--- config.mk ---
export PLATFORM = asap7
export DESIGN_NAME = toggle_handshake_responder
export DESIGN_NICKNAME = d
export VERILOG_FILES = /design/src/rtl/tgl_pkg.sv /design/src/rtl/tgl_sync.sv /design/src/rtl/toggle_handshake_responder.sv
export SDC_FILE = /design/constraint.sdc
export NUM_CORES = 1
export LEC_CHECK = 0
export BUFFER_PORTS_ARGS = -buffer_cell BUFx4_ASAP7_75t_R
export CAP_MARGIN = 20
export CORE_AREA = 0.8 0.8 4.9 5.1
export CORNER = WC
export DETAILED_ROUTE_END_ITERATION = 12
export DIE_AREA = 0 0 5.7 5.9
export PLACE_DENSITY = 0.69
export SLEW_MARGIN = 20
export SYNTH_ARGS = -nofsm -noshare
export SYNTH_HDL_FRONTEND = slang
export SYNTH_SLANG_ARGS = --single-unit
--- constraint.sdc ---
# times in ps, capacitances in fF
create_clock -name clk -period 930 [get_ports clk]
set_input_delay 46.5 -clock clk [delete_from_list [all_inputs] [get_ports clk]]
set_output_delay 46.5 -clock clk [all_outputs]
set_load 2 [all_outputs]
--- src/rtl/tgl_pkg.sv ---
// tgl_pkg: shared constants, types and helpers for the toggle handshake receiver
package tgl_pkg;

    localparam int TGL_SYNC_DEFAULT = 2;

    typedef logic [15:0] tgl_total_t;

    function automatic int tgl_max(int w);
        return (1 << w) - 1;
    endfunction

endpackage

--- src/rtl/tgl_sync.sv ---
// tgl_sync: multi-flop synchroniser chain for one asynchronous input bit
module tgl_sync #(
    parameter int STAGES = 2
) (
    input  logic clk,
    input  logic reset,
    input  logic d,
    output logic q
);

    logic [STAGES-1:0] chain;

    // shift the raw input through the chain, cleared to 0 by reset
    always_ff @(posedge clk or posedge reset)
        if (reset) chain <= '0;
        else       chain <= {chain[STAGES-2:0], d};

    assign q = chain[STAGES-1];

endmodule

--- src/rtl/toggle_handshake_responder.sv ---
// toggle_handshake_responder: toggle-event receiver with pending counter and ack toggle; optional evt_total via TGL_RX_EVT_TOTAL_EN
module toggle_handshake_responder
    import tgl_pkg::*;
#(
    parameter int SYNC_STAGES = TGL_SYNC_DEFAULT,
    parameter int CNT_W       = 4
) (
    input  logic             clk,
    input  logic             reset,
    input  logic             req_tgl,
    output logic             evt_valid,
    input  logic             evt_ready,
    output logic             ack_tgl,
    output logic [CNT_W-1:0] pending,
    output logic             overflow,
    input  logic             ovf_clr
`ifdef TGL_RX_EVT_TOTAL_EN
    ,
    output logic [15:0]      evt_total
`endif
);

    localparam logic [CNT_W-1:0] MAX = CNT_W'(tgl_max(CNT_W));

    logic sync_out, req_prev;
    logic evt_in, accept, grow, shrink, drop;

    tgl_sync #(.STAGES(SYNC_STAGES)) u_sync (
        .clk   (clk),
        .reset (reset),
        .d     (req_tgl),
        .q     (sync_out)
    );

    assign evt_valid = pending != '0;
    assign evt_in    = sync_out ^ req_prev;
    assign accept    = evt_valid && evt_ready;
    assign grow      = evt_in && !accept;
    assign shrink    = accept && !evt_in;
    assign drop      = grow && pending == MAX;

    // edge history, pending count, sticky overflow and the returned ack toggle
    always_ff @(posedge clk or posedge reset)
        if (reset) begin
            req_prev <= 1'b0;
            pending  <= '0;
            overflow <= 1'b0;
            ack_tgl  <= 1'b0;
        end else begin
            req_prev <= sync_out;
            if (grow && !drop) pending <= pending + 1'b1;
            else if (shrink)   pending <= pending - 1'b1;
            overflow <= drop || (overflow && !ovf_clr);
            if (accept) ack_tgl <= ~ack_tgl;
        end

`ifdef TGL_RX_EVT_TOTAL_EN
    // free-running count of every detected edge, dropped ones included
    always_ff @(posedge clk or posedge reset)
        if (reset)       evt_total <= '0;
        else if (evt_in) evt_total <= evt_total + 16'd1;
`endif

endmodule

# [Yosys cells after proc, flatten, opt, wreduce, memory -nomap -nowiden]
# Cells that the tools add are included.
[op_classes] n_addsub=2 eq_ne=1 muxes=2 bitwise=2 n_reduce_logical=13
[op_table] op="4-bit 2-to-1 mux" count=2
[op_table] op="1-bit logical AND" count=6
[op_table] op="4-bit by 1-bit adder with 4-bit output (second input constant)" count=1
[op_table] op="4-bit equality test (second input constant)" count=1
[op_table] op="1-bit logical NOT" count=4
[op_table] op="4-bit nonzero test" count=1
[op_table] op="4-bit by 1-bit subtractor with 4-bit output (second input constant)" count=1
[op_table] op="2-bit nonzero test" count=1
[op_table] op="1-bit logical OR" count=1
[op_table] op="1-bit NOT" count=1
[op_table] op="1-bit XOR" count=1
[totals] register_bits=9 inputBits=5 output_inout_bits=7 elab_cells=25

# [Depth between registers and ports, before layout]
# Gate-level depths: netlist (run 1).
[depth] depth_word=8 depth_mapped=6 mapped_depth_nobuf=4

# [Hierarchy]
# A second synthesis (run 1) with hierarchy kept.
[unflattened] hier_cells=56 hier_area_um2=7.596
[by_module_without_submodules] module="toggle_handshake_responder" instances=1 cells_each=50 area_each_um2=6.576 seq_area_each_um2=2.654
[by_module_without_submodules] module="tgl_sync" instances=1 cells_each=6 area_each_um2=1.021 seq_area_each_um2=0.758

# [Worst setup path before layout (run 1)]
# No wires, ideal clock.
[synth_path] kind="reg2reg" start="register pending[1]" end="register pending[1]" setup_ps=32.4 t_arrival_ps=336.1 required_time_ps=897.6 path_slack_ps=561.4 path_stages_with_launch=7 n_path_buf=2 synth_period_minus_slack_ps=368.6 cell_sequence="DFFASRHQNx1 BUFx6f OR4x1 OA211x2 NAND3x1 OA211x2 BUFx6f"
[synth_via] elab_chain_len=8 elab_cells_between_ends=14 cone_classes="add/sub (2); eq/ne (1); mux (2); reduce/logical (9)"
[synth_lines] item="from (decl)" line_no="toggle_handshake_responder.sv:14" source="output logic [CNT_W-1:0] pending,"
[synth_lines] item="from (signal assigned)" line_no="toggle_handshake_responder.sv:51" source="if (grow && !drop) pending <= pending + 1'b1;"
[synth_lines] item="from (signal assigned)" line_no="toggle_handshake_responder.sv:52" source="else if (shrink) pending <= pending - 1'b1;"
[synth_lines] item="parallel branches: the longest is 8 deep, another holds 4-bit by 1-bit subtractor with 4-bit output"
# Several ways; the timed one is not identified. The select of a mux whose other input is x is not followed.
# A chain may end at the register's enable or synchronous reset.

# [Final worst setup path (run 1)]
[layout_path] start="register pending[1]" end="output port evt_valid"
[layout_via] elab_chain_len=1
[layout_lines] item="4-bit nonzero test" line_no="toggle_handshake_responder.sv:35" source="assign evt_valid = pending != '0;"
[layout_lines] item="to (decl)" line_no="toggle_handshake_responder.sv:11" source="output logic evt_valid,"
# No other way between the ends.

==> results.sh, run 1 <==
export IMPL_min_period_over_period=0.408
export IMPL_endpoint_kind="output port"
export IMPL_cts_hold_fix_buffers=1
export IMPL_place_hpwl_um=87.2
export IMPL_detail_route_wirelength_um=115
export IMPL_power_share_switching=0.369
export IMPL_vias=516
export IMPL_critPathMaxStageDelay_ps=132
export IMPL_drt_iter0_markers=5
export IMPL_r2r_cells=4
export IMPL_slowest_stage="DFFASRHQNx1"
export IMPL_area_growth_pct=31.0
export IMPL_min_period_ps=379
export IMPL_finalNonFillerCells=100
export IMPL_crit_type="reg2out"
export IMPL_max_freq_mhz=2640
export IMPL_placed_cells=95
export IMPL_yosysTopAreaCell="DFFASRHQNx1"
export IMPL_die_area_um2=33.6
export IMPL_cp_startpoint="pending[1]$_DFFE_PP0P_"
export IMPL_pwr_density_cell_nw_per_um2=4290
export IMPL_pin_count=12
export IMPL_hold_slack_ps=5.08
export IMPL_p_total_mw=0.0418
export IMPL_slew_headroom=0.630
export IMPL_overflow=0
export IMPL_r2r_end="pending[2]$_DFFE_PP0P_"
export IMPL_post_cts_resized=0
export IMPL_grt_max_degree=10
export IMPL_fin_nets=76
export IMPL_cts_tree="done"
export IMPL_cts_root_buffer="BUFx2"
export IMPL_n_fill_cell=75
export IMPL_netSwitchingPower_mw=0.0154
export IMPL_synth_area_top_cells="DFFASRHQNx1, INVx1, OA211x2"
export IMPL_most_common_layout_cells="BUFx4, INVx1, DFFASRHQNx1, TIEHIx1, BUFx2"
export IMPL_syn_avg_cell_area_um2=0.152
export IMPL_clk_path_buf_depth=2
export IMPL_hold_violations=0
export IMPL_clkPwrFrac=0.156
export IMPL_clock_sink_count=9
export IMPL_die_w_um=5.70
export IMPL_p_comb_frac=0.452
export IMPL_postRouteAntennaNets=0
export IMPL_drv_cap=0
export IMPL_seqPwrFrac=0.392
export IMPL_grt_first_pass_wirelength_um=202
export IMPL_arrival_ps=333
export IMPL_cp_start_kind="flop"
export IMPL_final_util=0.594
export IMPL_portBuffers=11
export IMPL_yosysWarningCount=1
export IMPL_ys_types=22
export IMPL_yosysTopAreaCellShare=0.459
export IMPL_gp_congestion=0.484
export IMPL_power_leakage_nw=87.4
export IMPL_irDropWorstVdd_mv=0.846
export IMPL_path_clk_slew_ps=30
export IMPL_setup_violations=0
export IMPL_grt_usage=0.0479
export IMPL_numCtsBuffers=3
export IMPL_num_antenna_cells=0
export IMPL_synth_compound_area_frac=0.137
export IMPL_wire_per_inst_um=1.15
export IMPL_synth_fa_ha_area_frac=0
export IMPL_layout_commonest_cell="BUFx4"
export IMPL_status="completed"
export IMPL_crit_required_ps=884
export IMPL_tightest_slew_ps=118
export IMPL_synth_comb_area_leader="simple AND/OR/NAND/NOR gates"
export IMPL_hold_class="in2reg"
export IMPL_synth_xor_area_frac=0.0882
export IMPL_clock_latency_ps=58
export IMPL_syn_area_um2=7.44
export IMPL_totalNegativeSetupSlack_ps=0
export IMPL_path_cells="AND4x2, INVx1, BUFx4"
export IMPL_synth_simple_area_share=0.186
export IMPL_remaining_drc_errors=0
export IMPL_slew_viol_final=0
export IMPL_crit_fanout=8
export IMPL_via_per_inst=5.16
export IMPL_fin_worst_skew_ps=4.98
export IMPL_start_util=0.453
export IMPL_ys_ff_latch=9
export IMPL_rows=15
export IMPL_cts_setup_buffers=0
export IMPL_synthCells=49
export IMPL_drive_gt1_frac=0.443
export IMPL_coreArea_um2=16.4
export IMPL_p_int_mw=0.0263
export IMPL_htree_levels=1
export IMPL_r2r_slack_ps=552
export IMPL_firstDrtPassIters=2
export IMPL_grt_pass1_vias=483
export IMPL_r2r_start="pending[1]$_DFFE_PP0P_"
export IMPL_rsz0062_at_grt="false"
export IMPL_seq_area_frac_synth=0.459
export IMPL_critPathCapture="evt_valid"
export IMPL_die_h_um=5.90
[worst min-delay path by stage]
stage	from	endpoint	slack [ps]	cells past startpoint
6_report	ovf_clr	overflow$_DFF_PP0_	5	2
5_1_grt	ovf_clr	overflow$_DFF_PP0_	2	2
4_1_cts	ovf_clr	overflow$_DFF_PP0_	4	2
3_5_place_dp	req_tgl	u_sync.chain[0]$_DFF_PP0_	65	1
3_3_place_gp	req_tgl	u_sync.chain[0]$_DFF_PP0_	65	1
2_1_floorplan	req_tgl	u_sync.chain[0]$_DFF_PP0_	28	0
[Yosys cell counts]
cell and instances:
OR2x4 1, INVx2 2, OR4x1 1, OAI21x1 2, DFFASRHQNx1 9, BUFx4f 1
BUFx6f 2, NAND3x1 2, OR3x1 1, INVx1 9, AO21x1 2, OA211x2 3
OAI22x1 1, AND4x2 2, AND2x2 1, XNOR2x2 2, AOI21x1 1, XNOR2x1 1
XOR2x2 1, NOR2x1 1, TIEHIx1 1, OR4x2 3
[cell type report]
type	count	area (um^2)	area share
Clock buffer	4	0.292	0.0299
Inverter	11	0.510	0.0524
Multi-Input combinational cell	25	3.06	0.314
Sequential cell	9	3.41	0.350
Tap cell	30	0.875	0.0898
Tie cell	9	0.394	0.0404
Timing Repair Buffer	12	1.20	0.123
[power by group through the flow]
stage	combinational (mW)	clock [mW]	sequential (mW)
after global placement	0.0188	0	0.0165
final	0.0189	0.00653	0.0164
after floorplan	0.0190	0	0.0141
after CTS	0.0190	0.00666	0.0163
after global routing	0.0198	0.00706	0.0167
after detailed placement	0.0188	0	0.0165
[metrics by stage]
stage	setup WS [ps]	area [um^2]
after floorplan	561	7.79
after global placement	553	9.37
after detailed placement	553	9.37
after CTS	552	9.74
after global routing	537	9.74
final	551	9.74
[cell families (layout without fill, tap and decap cells)]
kind of cell    count (synthesis)  after routing
simple gates                   12             12
compound gates                  9              9
other cells                     1              9
buf+inv                        14             27
xor+xnor                        4              4
flops                           9              9
[registers in the layout, summed over array words and instances, names as in the netlist]
name,cells
req_prev,1
ack_tgl,1
overflow,1
u_sync.chain,2
pending,4
[critical path, delay by kind of cell, from the launching register on]
family	cells	cell delay, ps
buffers and inverters	2	60
flip-flops	1	132
AND/OR/NAND/NOR	1	82
[metal layers]
layer	wire length [um]	vias to the layer above	GRT usage
M5	3	0	0.0250
M2	46	277	0.107
M1	-	190	-
M6	0	0	0
M3	53	42	0.0819
M4	12	7	0.0234
M7	0	-	0
No activity file was read; power rests on OpenSTA's default activity.
==> run 2: changes to the inputs <==
Clock period 930 ps to 365 ps, I/O delays scaled along.
==> run 2 against run 1 <==
  * First-iteration DRC count decreased by 100%
  * Wire length up 7.0%
  * Clock-buffer cell count is the same
  * Non-clock buffer count is 11 higher
  * Largest power group unchanged
  * Critical endpoint is now pending[2]$_DFFE_PP0P_
==> results.sh, run 2 (same netlist as run 1, synthesis figures left out) <==
export IMPL_status="completed"
export IMPL_gp_congestion=0.480
export IMPL_irDropWorstVdd_mv=3.14
export IMPL_largest_reg_flops=4
export IMPL_numCtsBuffers=3
export IMPL_finalNonFillerCells=111
export IMPL_top_register="pending"
export IMPL_cp_startpoint="pending[0]$_DFFE_PP0P_"
export IMPL_grt_pass1_vias=569
export IMPL_path_clk_slew_ps=27
export IMPL_pin_count=12
export IMPL_pwr_density_cell_nw_per_um2=10700
export IMPL_drt_iter0_markers=0
export IMPL_slew_headroom=0.629
export IMPL_grt_max_degree=10
export IMPL_rows=15
export IMPL_firstDrtPassIters=1
export IMPL_setup_violations=0
export IMPL_final_setup_worst_slack_ps=9.10
export IMPL_tightest_slew_ps=119
export IMPL_use_m4=0.0234
export IMPL_wl_m3_um=58
export IMPL_cts_root_buffer="BUFx2"
export IMPL_min_period_over_period=0.975
export IMPL_wire_per_inst_um=1.11
export IMPL_hold_class="in2reg"
export IMPL_drv_cap=0
export IMPL_max_freq_mhz=2810
export IMPL_die_w_um=5.70
export IMPL_die_area_um2=33.6
export IMPL_dpl_cell_area_um2=9.81
export IMPL_die_h_um=5.90
export IMPL_fin_nets=87
export IMPL_crit_type="reg2reg"
export IMPL_htree_levels=1
export IMPL_cts_tree="done"
export IMPL_r2r_start="pending[0]$_DFFE_PP0P_"
export IMPL_slew_viol_final=0
export IMPL_detail_route_wirelength_um=123
export IMPL_min_period_ps=356
export IMPL_overflow=0
export IMPL_top_usage_layer="M3"
export IMPL_via_per_inst=4.91
export IMPL_r2r_slack_ps=9
export IMPL_reg_top3="pending x4, u_sync.chain x2"
export IMPL_num_antenna_cells=0
export IMPL_place_hpwl_um=93.4
export IMPL_arrival_ps=385
export IMPL_r2r_end="pending[2]$_DFFE_PP0P_"
export IMPL_use_m3=0.105
export IMPL_vias=545
export IMPL_start_util=0.453
export IMPL_most_common_layout_cells="BUFx2, BUFx4, INVx1, DFFASRHQNx1, TIEHIx1"
export IMPL_wl_m2_um=48
export IMPL_crit_fanout=5
export IMPL_portBuffers=11
export IMPL_coreArea_um2=16.4
export IMPL_r2r_cells=4
export IMPL_p_total_mw=0.113
export IMPL_finalInstanceArea_um2=10.5
export IMPL_drive_gt1_frac=0.519
export IMPL_m4WireLength_um=8
export IMPL_cp_start_kind="flop"
export IMPL_endpoint_kind="flop"
export IMPL_placed_cells=101
export IMPL_rsz0062_at_grt="false"
export IMPL_crit_required_ps=394
export IMPL_dp_slack_ps=8.13
export IMPL_remaining_drc_errors=0
export IMPL_hold_violations=0
export IMPL_power_leakage_nw=99.3
export IMPL_layout_commonest_cell="BUFx2"
export IMPL_area_growth_pct=41.8
export IMPL_grt_usage=0.0545
export IMPL_grtUsagem2=0.0998
export IMPL_clock_latency_ps=57
export IMPL_postRouteAntennaNets=0
export IMPL_clock_sink_count=9
export IMPL_fin_worst_skew_ps=3.56
export IMPL_critPathCapture="pending[2]$_DFFE_PP0P_"
export IMPL_clk_path_buf_depth=2
export IMPL_grt_first_pass_wirelength_um=226
==> run 2: metrics by stage <==
| stage | hold slack (ps) | TNS (ps) | util |
|---|---|---|---|
| after detailed placement | 36.9 | 0 | 0.598 |
| final | 21.7 | 0 | 0.643 |
| after global placement | 36.8 | 0 | 0.598 |
| after CTS | 20.2 | 0 | 0.638 |
| after floorplan | -0.607 | -0.105 | - |
| after global routing | 19.4 | 0 | 0.643 |
==> run 2: worst min path at each step <==
| stage | start | to | cells past startpoint |
|---|---|---|---|
| after floorplan | req_tgl | u_sync.chain[0]$_DFF_PP0_ | 0 |
| after global placement | req_tgl | u_sync.chain[0]$_DFF_PP0_ | 1 |
| after detailed placement | req_tgl | u_sync.chain[0]$_DFF_PP0_ | 1 |
| after CTS | ovf_clr | overflow$_DFF_PP0_ | 4 |
| after global routing | req_tgl | u_sync.chain[0]$_DFF_PP0_ | 3 |
| final | ovf_clr | overflow$_DFF_PP0_ | 4 |
==> run 2: layout make-up <==
type                    count  area (um^2)
fillers                    99         5.86
repair buffers             23         2.00
clock buffers               4        0.292
flip-flops and latches      9         3.41
multi-input cells          25         3.06
well taps                  30        0.875
inverters                  11        0.510
tie cells                   9        0.394
==> run 2: per-layer routing <==
layer  vias up  part of all wire
M7           -                 0
M6           0                 0
M5           0             0.065
M4          14             0.065
M3          27              0.47
M2         291              0.39
M1         213                 -
==> run 2: worst max-delay path, cell delays in order, from the launching register on <==
cell and delay (ps):
DFFASRHQNx1 118, AND4x2 49, OR4x2 83, OA211x2 57
AOI21x1 20
==> run 2: power breakdown <==
part | total [mW] | internal (mW) | leakage [nW] | switching [mW]
Sequential | 0.0370 | 0.0309 | 22.9 | 0.00606
Combinational | 0.0591 | 0.0324 | 72.6 | 0.0266
Clock | 0.0166 | 0.00861 | 3.77 | 0.00798
==> run 2: timing repair <==
action                                 4_1_cts  5_1_grt
endpoints found under the hold margin       11        0
setup buffers                                0        1
setup endpoints to repair                    0        1
gates resized for setup                      0        0
hold buffers                                 5        0
==> run 3: changes to the inputs <==
==> constraint.sdc (replaced) <==
# times in ps, capacitances in fF
create_clock -name clk -period 365 [get_ports clk]
set_input_delay 36.5 -clock clk [delete_from_list [all_inputs] [get_ports clk]]
set_output_delay 36.5 -clock clk [all_outputs]
set_load 2 [all_outputs]
==> run 3 against run 2 <==
  * Worst setup slack worse by 0.30 ps
  * Fmax is essentially flat
  * Final cell count down 2.7%
  * Power down 0.42%
  * Global-route usage down 0.13 points
  * First-iteration DRC count unchanged
  * Sequential cell count is the same
  * Clock-buffer cell count stayed put
  * Via count down 2.9%
  * Design area shrank 2.1%
  * Clock skew fell by 0.20 ps
  * Critical path type unchanged
  * Critical endpoint unchanged
==> results.sh, run 3 (same netlist as run 1, synthesis figures left out) <==
export IMPL_status="completed"
export IMPL_min_period_over_period=0.976
export IMPL_postRouteAntennaNets=0
export IMPL_drv_cap=0
export IMPL_finalInstanceArea_um2=10.3
export IMPL_portBuffers=11
export IMPL_reg_top3="pending x4, u_sync.chain x2"
export IMPL_remaining_drc_errors=0
export IMPL_grt_usage=0.0532
export IMPL_irDropWorstVdd_mv=3.13
export IMPL_crit_type="reg2reg"
export IMPL_max_freq_mhz=2810
export IMPL_totalNegativeSetupSlack_ps=0
export IMPL_final_setup_worst_slack_ps=8.80
export IMPL_grt_first_pass_wirelength_um=217
export IMPL_p_total_mw=0.112
export IMPL_pin_count=12
export IMPL_htree_levels=1
export IMPL_coreArea_um2=16.4
export IMPL_dp_slack_ps=8.13
export IMPL_path_cells="AND4x2, OR4x2, OA211x2, AOI21x1"
export IMPL_min_period_ps=356
export IMPL_vias=529
export IMPL_die_area_um2=33.6
export IMPL_endpoint_kind="flop"
export IMPL_largest_reg_flops=4
export IMPL_clock_sink_count=9
export IMPL_most_common_layout_cells="BUFx2, BUFx4, INVx1, DFFASRHQNx1, TIEHIx1"
export IMPL_setup_violations=0
export IMPL_n_fill_cell=98
export IMPL_clock_latency_ps=57
export IMPL_power_leakage_nw=96.5
export IMPL_rows=15
export IMPL_firstDrtPassIters=1
export IMPL_arrival_ps=385
export IMPL_cts_root_buffer="BUFx2"
export IMPL_layout_commonest_cell="BUFx2"
export IMPL_slowest_stage="DFFASRHQNx1"
export IMPL_fin_worst_skew_ps=3.36
export IMPL_r2r_slack_ps=9
export IMPL_start_util=0.453
export IMPL_tightest_slew_ps=119
export IMPL_hold_class="in2async"
export IMPL_dpl_cell_area_um2=9.81
export IMPL_wire_per_inst_um=1.11
export IMPL_detail_route_wirelength_um=120
export IMPL_slew_headroom=0.627
export IMPL_seq_area_um2=3.41
export IMPL_overflow=0
export IMPL_path_delay_family="simple AND/OR/NAND/NOR gates"
export IMPL_hold_violations=0
export IMPL_numCtsBuffers=3
export IMPL_clk_path_buf_depth=2
export IMPL_cts_tree="done"
export IMPL_die_w_um=5.70
export IMPL_num_antenna_cells=0
export IMPL_fin_nets=84
export IMPL_place_hpwl_um=93.4
export IMPL_drive_gt1_frac=0.500
export IMPL_grt_max_degree=10
export IMPL_drt_iter0_markers=0
export IMPL_crit_required_ps=394
export IMPL_gp_congestion=0.480
export IMPL_crit_fanout=5
export IMPL_via_per_inst=4.90
export IMPL_top_register="pending"
export IMPL_grt_pass1_vias=541
export IMPL_path_clk_slew_ps=28
export IMPL_hold_slack_ps=14.7
export IMPL_slew_viol_final=0
export IMPL_critPathMaxStageDelay_ps=118
export IMPL_cp_start_kind="flop"
export IMPL_area_growth_pct=38.8
export IMPL_cp_num_buf_inv=0
export IMPL_multi_input_area_um2=3.06
export IMPL_pwr_density_cell_nw_per_um2=10900
export IMPL_rsz0062_at_grt="false"
export IMPL_die_h_um=5.90
## run 3: changes by cell type in the layout (fill, tap and decap cells not counted)
cell and change:
BUFx2 -3
## run 3: per-stage QoR
| step | instances | utilization |
|---|---|---|
| after detailed placement | 101 | 0.598 |
| after CTS | 107 | 0.625 |
| final | 108 | 0.629 |
| after global routing | 108 | 0.629 |
| after floorplan | 57 | - |
| after global placement | 101 | 0.598 |
## run 3: path summary, 6_finish.rpt
path                       cells after the start                   endpoint                       from
min reg2reg                                    1  u_sync.chain[1]$_DFF_PP0_  u_sync.chain[0]$_DFF_PP0_
max reg2reg                                    4     pending[2]$_DFFE_PP0P_     pending[0]$_DFFE_PP0P_
min in group clk                               2  u_sync.chain[0]$_DFF_PP0_                    req_tgl
min                                            2  u_sync.chain[1]$_DFF_PP0_                      reset
max                                            4     pending[2]$_DFFE_PP0P_     pending[0]$_DFFE_PP0P_
max in group asynchronous                      2     pending[2]$_DFFE_PP0P_                      reset
## run 3: area by class of cell
class                   instances  area share
clock buffers                   4      0.0282
inverters                      11      0.0494
multi-input cells              25       0.297
flip-flops and latches          9       0.331
well taps                      30      0.0847
tie cells                       9      0.0381
repair buffers                 20       0.172
## run 3: per-layer routing
layer | track usage | wire length, um | part of all wire
M2 | 0.0975 | 47 | 0.39
M3 | 0.101 | 55 | 0.46
M4 | 0.0234 | 8 | 0.067
M5 | 0.0434 | 8 | 0.067
M6 | 0 | 0 | 0
M7 | 0 | 0 | 0
## run 3: timing repair
| action | 4_1_cts | 5_1_grt |
|---|---|---|
| hold buffers | 2 | 0 |
| setup buffers | 0 | 1 |
| endpoints found under the setup margin | 0 | 1 |
| endpoints found under the hold margin | 2 | 0 |
| resized for setup | 0 | 0 |
## run 3: report_power, final
part           leakage, nW  internal (mW)  switching (mW)
combinational         69.8         0.0321          0.0265
clock                 3.77        0.00861         0.00806
sequential            22.9         0.0309         0.00599
total                 96.5         0.0716          0.0405
